$ cat config.mk
export PLATFORM = asap7
export DESIGN_NAME = spi_alu_rx
export DESIGN_NICKNAME = d
export VERILOG_FILES = /design/src/rtl/spi_alu_rx.sv
export SDC_FILE = /design/constraint.sdc
export NUM_CORES = 1
export LEC_CHECK = 0
export ABC_CLOCK_PERIOD_IN_PS = 700
export CAP_MARGIN = 15
export CORE_ASPECT_RATIO = 0.6
export CORE_UTILIZATION = 67
export CORNER = TC
export CTS_CLUSTER_DIAMETER = 8
export DETAILED_ROUTE_END_ITERATION = 8
export DONT_BUFFER_PORTS = 1
export PLACE_DENSITY = 0.86
export SLEW_MARGIN = 5
export SYNTH_ARGS = -nofsm -noshare
export SYNTH_HDL_FRONTEND = slang
export SYNTH_SLANG_ARGS = --single-unit
$ cat constraint.sdc
# times in ps, capacitances in fF
create_clock -name clk -period 700 [get_ports clk]
set_input_delay 105 -clock clk [delete_from_list [all_inputs] [get_ports clk]]
set_output_delay 105 -clock clk [all_outputs]
set_load 5 [all_outputs]
$ cat src/rtl/spi_alu_rx.sv
// SPI mode-0 slave that captures 12-bit {op, a, b} command frames for the ALU and
// shifts the current ALU result back out on MISO. All SPI pins are oversampled on clk.
`timescale 1ns/1ps

module spi_alu_rx #(
  parameter int unsigned FRAME_W     = 12,
  parameter int unsigned SYNC_STAGES = 2
) (
  input  logic       clk,
  input  logic       rst,
  input  logic       sclk,
  input  logic       cs_n,
  input  logic       mosi,
  output logic       miso,
  input  logic [3:0] result_in,
  output logic [3:0] op,
  output logic [3:0] a,
  output logic [3:0] b,
  output logic       frame_valid,
  output logic       frame_err
);

  localparam int unsigned CntW = 4;
  localparam logic [CntW-1:0] FrameCnt = CntW'(FRAME_W);
  localparam logic [CntW-1:0] LastCnt  = CntW'(FRAME_W - 1);
  localparam logic [7:0]      WarmCnt  = 8'(SYNC_STAGES);

  typedef enum logic [2:0] {
    StWaitHi,
    StIdle,
    StShift,
    StDone,
    StTail
  } state_e;

  // Synchronizers and edge detection
  logic [SYNC_STAGES-1:0] sclk_sync_q;
  logic [SYNC_STAGES-1:0] cs_sync_q;
  logic [SYNC_STAGES-1:0] mosi_sync_q;
  logic                   sclk_prev_q;
  logic                   cs_prev_q;
  logic [7:0]             warm_q;

  logic sclk_s, cs_s, mosi_s;
  logic sclk_rise, sclk_fall, cs_fall, cs_rise;
  logic warm_done;

  always_ff @(posedge clk) begin
    if (!rst) begin
      sclk_sync_q <= '0;
      cs_sync_q   <= '1;
      mosi_sync_q <= '0;
      sclk_prev_q <= 1'b0;
      cs_prev_q   <= 1'b1;
      warm_q      <= '0;
    end else begin
      sclk_sync_q <= {sclk_sync_q[SYNC_STAGES-2:0], sclk};
      cs_sync_q   <= {cs_sync_q[SYNC_STAGES-2:0], cs_n};
      mosi_sync_q <= {mosi_sync_q[SYNC_STAGES-2:0], mosi};
      sclk_prev_q <= sclk_s;
      cs_prev_q   <= cs_s;
      if (!warm_done) begin
        warm_q <= warm_q + 8'd1;
      end
    end
  end

  assign sclk_s    = sclk_sync_q[SYNC_STAGES-1];
  assign cs_s      = cs_sync_q[SYNC_STAGES-1];
  assign mosi_s    = mosi_sync_q[SYNC_STAGES-1];
  assign sclk_rise = sclk_s & ~sclk_prev_q;
  assign sclk_fall = ~sclk_s & sclk_prev_q;
  assign cs_fall   = ~cs_s & cs_prev_q;
  assign cs_rise   = cs_s & ~cs_prev_q;
  // The chain holds reset values until real pin samples reach its end; trust cs_s only after.
  assign warm_done = (warm_q >= WarmCnt);

  // Frame FSM
  state_e               state_q;
  logic [CntW-1:0]      bit_cnt_q;
  logic [FRAME_W-1:0]   rx_sr_q;
  logic [FRAME_W-1:0]   tx_sr_q;
  logic [3:0]           op_q, a_q, b_q;
  logic                 frame_valid_q, frame_err_q;

  always_ff @(posedge clk) begin
    if (!rst) begin
      state_q       <= StWaitHi;
      bit_cnt_q     <= '0;
      rx_sr_q       <= '0;
      tx_sr_q       <= '0;
      op_q          <= '0;
      a_q           <= '0;
      b_q           <= '0;
      frame_valid_q <= 1'b0;
      frame_err_q   <= 1'b0;
    end else begin
      frame_valid_q <= 1'b0;
      frame_err_q   <= 1'b0;
      unique case (state_q)
        StWaitHi: begin
          if (warm_done && cs_s) begin
            state_q <= StIdle;
          end
        end
        StIdle: begin
          if (cs_fall) begin
            state_q   <= StShift;
            bit_cnt_q <= '0;
            tx_sr_q   <= {result_in, {(FRAME_W-4){1'b0}}};
          end
        end
        StShift: begin
          if (sclk_rise) begin
            rx_sr_q <= {rx_sr_q[FRAME_W-2:0], mosi_s};
            if (bit_cnt_q != FrameCnt) begin
              bit_cnt_q <= bit_cnt_q + 1'b1;
            end
          end else if (sclk_fall) begin
            tx_sr_q <= {tx_sr_q[FRAME_W-2:0], 1'b0};
          end
          // A final bit arriving together with cs_rise still completes the frame.
          if (sclk_rise && (bit_cnt_q == LastCnt)) begin
            state_q <= StDone;
          end else if (cs_rise) begin
            frame_err_q <= 1'b1;
            state_q     <= StIdle;
          end
        end
        StDone: begin
          op_q          <= rx_sr_q[FRAME_W-1 -: 4];
          a_q           <= rx_sr_q[FRAME_W-5 -: 4];
          b_q           <= rx_sr_q[FRAME_W-9 -: 4];
          frame_valid_q <= 1'b1;
          state_q       <= cs_s ? StIdle : StTail;
        end
        StTail: begin
          if (cs_rise) begin
            state_q <= StIdle;
          end
        end
        default: state_q <= StWaitHi;
      endcase
    end
  end

  assign op          = op_q;
  assign a           = a_q;
  assign b           = b_q;
  assign frame_valid = frame_valid_q;
  assign frame_err   = frame_err_q;
  assign miso        = ~cs_s & ((state_q == StShift) || (state_q == StTail)) &
                       tx_sr_q[FRAME_W-1];

endmodule

==> results of run 1 <==
layer usage:
layer | GRT usage [%] | wire length (um) | share of wire [%]
M4 | 3.68 | 69 | 14
M3 | 13.6 | 204 | 40
M7 | 0 | 0 | 0
M5 | 3.19 | 20 | 4.0
M6 | 0 | 0 | 0
M2 | 19.1 | 210 | 42
cells in the final DEF, fill, tap and decap left out, types with 2 or more instances in the layout:
master,count
AO32x1,2
NOR2x1,11
INVx1,37
DFFHQNx1,53
OR2x2,3
OA211x2,28
AND2x2,9
NAND2x1,29
AND4x1,11
OR3x1,6
AO21x1,7
AOI21x1,5
OR5x1,2
OR4x1,4
OA21x2,2
BUFx2,5
AND3x1,8
final timing paths:
path / to
max: miso
min: cs_sync_q[1]
max reg2reg: state_q[0]
min reg2reg: cs_sync_q[1]
critical path, cell delays in order (launching register included):
cell and delay [ps]:
DFFHQNx1 102, XOR2x2 54, AND4x1 52
kinds of logic (layout without fill, tap and decap cells):
group           Yosys count  count (layout)
flops                    53              53
buf+inv                  51              46
compound gates           48              48
xor+xnor                  1               1
simple gates             87              87
stage by stage:
| step | setup slack [ps] | utilization [%] | power [uW] |
|---|---|---|---|
| 4_1_cts | 326 | 72.9 | 158 |
| 3_3_place_gp | 356 | 70.2 | 107 |
| 2_1_floorplan | 418 | - | 107 |
| 5_1_grt | 317 | 72.9 | 161 |
| 6_report | 326 | 72.9 | 158 |
| 3_5_place_dp | 353 | 70.2 | 107 |
flip-flops by register name (all words and copies together) (netlist names):
register,count
rx_sr_q,12
warm_q,8
a,4
b,4
bit_cnt_q,4
op,4
tx_sr_q,4
state_q,3
cs_sync_q,2
mosi_sync_q,2
sclk_sync_q,2
cs_prev_q,1
frame_err,1
frame_valid,1
sclk_prev_q,1
synthesized netlist by cell type:
cell type  instances
BUFx12f            1
OA31x2             1
AOI211x1           1
OR5x1              2
AO221x2            1
DFFHQNx1          53
INVx6              1
NOR3x1             1
OR4x1              4
AOI21x1            5
OA21x2             2
AO221x1            1
BUFx4f             1
AO32x1             2
INVx1             37
AND5x2             1
NOR2x1            11
XOR2x2             1
NAND2x1           29
AO21x1             7
OR3x1              6
AND5x1             1
OA211x2           28
OR2x2              3
AND4x2             1
AND3x1             8
AND2x2             9
BUFx6f             4
BUFx2              7
AND4x1            11
final cells by class:
type | count | area (um^2) | area share, %
Sequential cell | 53 | 15.5 | 46.1
Multi-Input combinational cell | 136 | 14.0 | 41.7
Inverter | 38 | 1.74 | 5.18
Tap cell | 38 | 1.11 | 3.31
Clock buffer | 7 | 0.919 | 2.74
Clock inverter | 1 | 0.321 | 0.957
power groups by stage:
stage               sequential [uW]  clock, uW  combinational (uW)
finish                         93.4       55.0                9.39
global route                   93.6       57.6                9.76
CTS                            93.3       55.5                9.35
detailed placement             97.5          0                9.30
global placement               97.5          0                9.16
floorplan                      96.6          0                10.8
==> impl_metrics.tcl, run 1 <==
set metrics [dict create \
    status "finished, final reports clean" \
    yosysSeqAreaShare_pct 47.3 \
    netSwitchingPower_uw 37.0 \
    grt_pass1_wl_um 809 \
    rsz0062_at_grt "false" \
    syn_avg_cell_area_um2 0.136 \
    synth-simple-area-share_pct 25.2 \
    maxCapViolCount 0 \
    maxSlewViolCount 0 \
    placed_area_um2 32.3 \
    dp_cells 265 \
    fin_area_um2 33.5 \
    rr_worst_depth 4 \
    synth_area_leader_cell "DFFHQNx1" \
    cts_setup_buffers 0 \
    routed_via_density 7.42 \
    cts_buffers 5 \
    path_clk_slew_ps 50 \
    grt_max_degree 45 \
    hold_path.class "in2reg" \
    grt_overflow 0 \
    slew_headroom_pct 32.9 \
    hold_viol_final 0 \
    end_kind "primary output" \
    ir_drop_mv 1.66 \
    synth_xor_area_share_pct 0.491 \
    initial_core_util_pct 71.0 \
    p_leak_uw 0.0307 \
    p_int_uw 121 \
    via_count 2027 \
    startpoint "state_q[2]" \
    fmax_mhz 2680 \
    synth-seq-cells 53 \
    rows 19 \
    synth_compound_area_share_pct 17.2 \
    ant_nets 0 \
    n_fill_cell 225 \
    comb_power_share_pct 5.9 \
    nets 243 \
    r2r_slack_ps 352 \
    cts_sinks 53 \
    crit_arrival_ps 269 \
    post-route-period-util_pct 53.4 \
    clock_latency_ps 61 \
    tritoncts "built" \
    globalRouteTotalUtil_pct 8.00 \
    postCtsHoldBufs 0 \
    power_frac_seq_pct 59.2 \
    regToRegStartpoint "state_q[0]" \
    wl_per_cell_um 1.85 \
    h-tree-depth 2 \
    die_w_um 11.0 \
    first_iter_violations 97 \
    final_cells 273 \
    syn-num-nets 249 \
    place_congestion 0.533 \
    drt-pass1-iter-count 4 \
    min_period_ps 374 \
    finClkSkew_ps 6.71 \
    cellPowerDensity_nw_per_um2 4710 \
    cts_buffer_depth 2 \
    switching_share_pct 23.5 \
    synth_comb_area_leader "simple AND/OR/NAND/NOR gates" \
    finalSetupViolCount 0 \
    max_slew.worst_pin.slew_ps 215 \
    drive_above_1_share_pct 23.8 \
    cts_resized 0 \
    yosys_warnings 1 \
    drc 0 \
    die_h_um 7.41 \
    timing.hold.ws_ps 27.9 \
    synthTopCellsByArea "DFFHQNx1 47%, OA211x2 10%, NAND2x1 7.8%" \
    n_antenna_cell 0 \
    ys_types 30 \
    coreArea_um2 46.0 \
    synthAdderAreaFrac_pct 0 \
    dieArea_um2 81.6 \
    dp_hpwl_um 347 \
    syn2layout_area_growth_pct 2.68 \
    pin_count 24 \
    hold_path_depth 1 \
    fin_setup_tns_ps 0 \
    io_buffer_count 0 \
    cp_max_fo 13 \
    synth_area_um2 32.6 \
    required_ps 595 \
    synthCells 240 \
    crit_type "reg2out" \
    start_kind "flop" \
    cts-root-buf "BUFx2" \
    grt_pass1_vias 1795 \
    yosysTopAreaCellShare_pct 47.3 \
    power_frac_clock_pct 34.9 \
    drt_wl_total_um 505 \
    worstHoldStart "rst" \
]
Note: power is estimated with default switching activity, not from simulation.
==> run 2, diff against run 1 <==
--- a/config.mk
+++ b/config.mk
@@ -5,15 +5,15 @@
 export SDC_FILE = /design/constraint.sdc
 export NUM_CORES = 1
 export LEC_CHECK = 0
-export ABC_CLOCK_PERIOD_IN_PS = 700
+export ABC_CLOCK_PERIOD_IN_PS = 370
 export CAP_MARGIN = 15
 export CORE_ASPECT_RATIO = 0.6
-export CORE_UTILIZATION = 67
+export CORE_UTILIZATION = 62
 export CORNER = TC
 export CTS_CLUSTER_DIAMETER = 8
 export DETAILED_ROUTE_END_ITERATION = 8
 export DONT_BUFFER_PORTS = 1
-export PLACE_DENSITY = 0.86
+export PLACE_DENSITY = 0.8
 export SLEW_MARGIN = 5
 export SYNTH_ARGS = -nofsm -noshare
 export SYNTH_HDL_FRONTEND = slang
==> constraint.sdc (replaced) <==
# times in ps, capacitances in fF
create_clock -name clk -period 370 [get_ports clk]
set_input_delay 55.5 -clock clk [delete_from_list [all_inputs] [get_ports clk]]
set_output_delay 55.5 -clock clk [all_outputs]
set_load 5 [all_outputs]
==> run 2 against run 1 <==
Net effect:
- via count decreased by 4.0%
- utilization decreased by 5.1 points
- final area increased by 1.4%
- largest cell class unchanged
==> impl_metrics.tcl, run 2 (same netlist as run 1, synthesis figures left out) <==
set metrics [dict create \
    regMostFlops "rx_sr_q" \
    nets 252 \
    cts-root-buf "BUFx2" \
    largest_reg_flops 12 \
    crit_type "reg2out" \
    ir_drop_mv 3.24 \
    cts_sinks 53 \
    fmax_mhz 3120 \
    dieArea_um2 86.6 \
    cts_buffer_depth 2 \
    post-route-period-util_pct 86.7 \
    grt_overflow 0 \
    slew_headroom_pct 55.9 \
    initial_core_util_pct 65.1 \
    grt_max_degree 36 \
    drive_above_1_share_pct 26.6 \
    pin_count 24 \
    startpoint "state_q[2]" \
    cp_max_fo 13 \
    via_count 1946 \
    path_clk_slew_ps 51 \
    min_period_ps 321 \
    final_common_cell "DFFHQNx1" \
    p_leak_uw 0.0311 \
    tritoncts "built" \
    drt_wl_total_um 493 \
    maxCapViolCount 0 \
    n_antenna_cell 0 \
    cts_setup_buffers 0 \
    rsz0062_at_grt "false" \
    start_kind "flop" \
    hold_path_depth 2 \
    layout_common_cells "53 x DFFHQNx1, 37 x INVx1, 29 x NAND2x1" \
    timing.hold.ws_ps 3.79 \
    grt_pass1_vias 1766 \
    wl_m2_um 224 \
    io_buffer_count 0 \
    clock_latency_ps 60 \
    fin_setup_tns_ps 0 \
    dr_wl_m4_um 66 \
    routed_via_density 6.85 \
    m3WireLength_um 187 \
    top_regs "rx_sr_q (12), warm_q (8)" \
    drt-pass1-iter-count 4 \
    rr_worst_depth 4 \
    critPathSlowestCell "DFFHQNx1" \
    die_w_um 11.4 \
    required_ps 315 \
    die_h_um 7.62 \
    finClkSkew_ps 6.63 \
    grt_pass1_wl_um 810 \
    dp_hpwl_um 337 \
    cellPowerDensity_nw_per_um2 8120 \
    crit_path_max_incr_delay_ps 100 \
    coreArea_um2 50.2 \
    h-tree-depth 2 \
    ant_nets 0 \
    cts_buffers 5 \
    first_iter_violations 69 \
    hold_path.class "in2reg" \
    place_congestion 0.576 \
    max_slew.worst_pin.slew_ps 141 \
    worstHoldStart "mosi" \
    end_kind "primary output" \
    crit_arrival_ps 265 \
    drc 0 \
    maxSlewViolCount 0 \
    syn2layout_area_growth_pct 4.11 \
    regToRegStartpoint "state_q[2]" \
    hold_viol_final 0 \
    status "finished, final reports clean" \
    rows 20 \
    finalSetupViolCount 0 \
    wl_per_cell_um 1.74 \
    path_cells "XOR2x2, AND4x1" \
    globalRouteTotalUtil_pct 7.32 \
]
==> run 2: cell count changes in the layout (fill, tap and decap cells not counted) <==
cell,change
INVx3,+1
BUFx2,+7
BUFx6f,+1
CKINVDCx5p33,-1
CKINVDCx6p67,+1
BUFx3,+1
BUFx24,-1
==> run 2: what timing repair did <==
action / in CTS / in global routing
endpoints found under the hold margin: 12 / 2
gates resized for setup: 0 / 0
hold buffers: 5 / 2
==> run 2: per-stage QoR <==
step	cells	total power, uW	utilization (%)	area, um^2	setup slack [ps]
finish	284	276	67.8	34.0	49.2
global placement	269	203	64.9	32.6	91.6
global route	284	283	67.8	34.0	39.3
detailed placement	269	203	64.9	32.6	87.5
floorplan	240	203	-	32.6	138
CTS	282	277	67.5	33.8	49.3
==> run 2: area by class of cell <==
cell class	instances	area, um^2
Fill cell	256	16.2
Clock buffer	6	0.481
Inverter	38	1.74
Sequential cell	53	15.5
Multi-Input combinational cell	136	14.0
Timing Repair Buffer	9	0.744
Clock inverter	2	0.423
Tap cell	40	1.17
==> run 2: per-layer routing <==
metal / up-vias / part of all wire (%) / track usage (%)
M7: - / 0 / 0
M6: 0 / 0 / 0
M5: 0 / 3.0 / 2.03
M4: 20 / 13 / 3.46
M3: 134 / 38 / 11.3
M2: 973 / 45 / 19.7
M1: 819 / - / -
==> run 2: critical path: cells and delay by family (launching register included) <==
| kind | cells | cell delay, ps |
|---|---|---|
| xor gates and xnor gates | 1 | 53 |
| DFF | 1 | 100 |
| and+or+nand+nor | 1 | 52 |
==> run 2: final timing paths <==
path / end / slack (ps)
hold / removal: mosi_sync_q[0] / 4
hold reg to reg: cs_sync_q[1] / 45
setup / recovery: miso / 49
setup reg to reg: bit_cnt_q[0] / 82
==> run 2: power by group <==
part	switching, uW	leakage, uW	total (uW)	internal, uW
clock network	56.6	0.000730	79.3	22.6
logic	12.1	0.0187	21.8	9.72
registers	2.38	0.0116	175	173
total	71.1	0.0311	276	205
==> run 3, diff against run 2 <==
--- a/config.mk
+++ b/config.mk
@@ -7,13 +7,13 @@
 export LEC_CHECK = 0
 export ABC_CLOCK_PERIOD_IN_PS = 370
 export CAP_MARGIN = 15
-export CORE_ASPECT_RATIO = 0.6
+export CORE_ASPECT_RATIO = 0.8
 export CORE_UTILIZATION = 62
 export CORNER = TC
 export CTS_CLUSTER_DIAMETER = 8
 export DETAILED_ROUTE_END_ITERATION = 8
 export DONT_BUFFER_PORTS = 1
-export PLACE_DENSITY = 0.8
+export PLACE_DENSITY = 0.77
 export SLEW_MARGIN = 5
 export SYNTH_ARGS = -nofsm -noshare
 export SYNTH_HDL_FRONTEND = slang
==> run 3 against run 2 <==
Net effect:
- utilization is 0.56 points lower
- non-clock buffer count fell by 3
- wire length rose by 2.8%
- die area shrank 0.88%
- first-iteration DRC count shrank 7.2%
- hold slack gained 2.2 ps
- largest cell class unchanged
==> impl_metrics.tcl, run 3 (same netlist as run 1, synthesis figures left out) <==
set metrics [dict create \
    status "finished, final reports clean" \
    dieArea_um2 85.9 \
    crit_arrival_ps 264 \
    m3WireLength_um 243 \
    r2r-end "rx_sr_q[10]" \
    ant_nets 0 \
    grt_overflow 0 \
    io_buffer_count 0 \
    slew_headroom_pct 56.0 \
    required_ps 315 \
    wl_per_cell_um 1.77 \
    worstHoldStart "rst" \
    coreArea_um2 50.0 \
    drt-pass1-iter-count 4 \
    multi_input_comb_area_um2 14.0 \
    first_iter_violations 64 \
    drive_above_1_share_pct 25.7 \
    cts_buffers 5 \
    hold_viol_final 0 \
    drc 0 \
    maxCapViolCount 0 \
    path_clk_slew_ps 49 \
    routed_via_density 7.07 \
    dr_wl_m4_um 50 \
    dp_hpwl_um 349 \
    cts-root-buf "BUFx2" \
    syn2layout_area_growth_pct 2.86 \
    globalRouteTotalUtil_pct 7.71 \
    worstHoldEndpoint "bit_cnt_q[2]" \
    drt_wl_total_um 507 \
    ir_drop_mv 3.03 \
    rsz0062_at_grt "false" \
    die_w_um 10.1 \
    cts_resized 0 \
    cp_max_fo 13 \
    post-route-period-util_pct 86.4 \
    initial_core_util_pct 65.3 \
    pin_count 24 \
    tritoncts "built" \
    maxSlewViolCount 0 \
    cts_buffer_depth 2 \
    p_leak_uw 0.0305 \
    finalSetupViolCount 0 \
    total_power_uw 270 \
    grt_max_degree 36 \
    hold_path.class "in2reg" \
    rows 23 \
    clock_latency_ps 59 \
    grt_pass1_vias 1893 \
    rr_worst_depth 4 \
    end_kind "primary output" \
    fmax_mhz 3130 \
    h-tree-depth 2 \
    highest_layer "M5" \
    min_period_ps 320 \
    fin_setup_tns_ps 0 \
    via_count 2030 \
    largest_reg_flops 12 \
    final_common_cell "DFFHQNx1" \
    r2r_slack_ps 75 \
    nets 249 \
    cts_sinks 53 \
    register_area_um2 15.5 \
    die_h_um 8.49 \
    cts_setup_buffers 0 \
    max_slew.worst_pin.slew_ps 141 \
    layout_common_cells "53 x DFFHQNx1, 37 x INVx1, 29 x NAND2x1" \
    crit_type "reg2out" \
    regMostFlops "rx_sr_q" \
    finClkSkew_ps 7.02 \
    n_fill_cell 271 \
    top_regs "rx_sr_q (12), warm_q (8)" \
    cellPowerDensity_nw_per_um2 8040 \
    place_congestion 0.550 \
    start_kind "flop" \
    n_antenna_cell 0 \
    wl_m2_um 199 \
    regToRegStartpoint "state_q[0]" \
    grt_pass1_wl_um 853 \
    hold_path_depth 1 \
]
[run 3: critical path, cell delays in order (launching register included)]
cell      delay (ps)
DFFHQNx1         101
XOR2x2            53
AND4x1            52
[run 3: cell type report]
type                       instances  area share, %
sequential                        53           46.0
multi-input combinational        136           41.6
inverter                          38           5.17
tap                               46           3.99
timing repair buffer               6           1.35
clock buffer                       6           1.30
clock inverter                     2          0.521
[run 3: layer usage]
layer  GRT usage [%]  vias up
M1                 -      813
M2              17.4     1074
M3              15.5      125
M4              2.80       18
M5              1.77        0
M6                 0        0
M7                 0        -
[run 3: repair_timing]
item | CTS | global route
hold buffers | 5 | 0
setup endpoints to repair | 0 | 0
hold endpoints to repair | 12 | 0
[run 3: worst max path at each step]
stage / start / endpoint / slack (ps) / depth (start not counted)
after detailed placement: state_q[0] / bit_cnt_q[0] / 79 / 4
after floorplan: state_q[2] / miso / 138 / 3
after global routing: state_q[2] / miso / 43 / 2
after CTS: state_q[2] / miso / 50 / 2
final: state_q[2] / miso / 50 / 2
after global placement: state_q[0] / bit_cnt_q[0] / 87 / 4
[run 3: power by group]
group | switching (uW) | internal [uW]
clock network | 54.5 | 19.6
logic | 10.4 | 8.87
registers | 4.04 | 173
total | 68.9 | 201
[run 3: metrics by stage]
step / instance area, um^2 / cells / util, % / worst slack [ps] / hold slack (ps)
floorplan: 32.6 / 240 / - / 138 / 45.7
global placement: 32.6 / 274 / 65.2 / 87.2 / 45.8
detailed placement: 32.6 / 274 / 65.2 / 79.2 / 46.3
CTS: 33.6 / 287 / 67.2 / 50.3 / 5.53
global route: 33.6 / 287 / 67.2 / 43.3 / 2.80
finish: 33.6 / 287 / 67.2 / 50.4 / 5.97
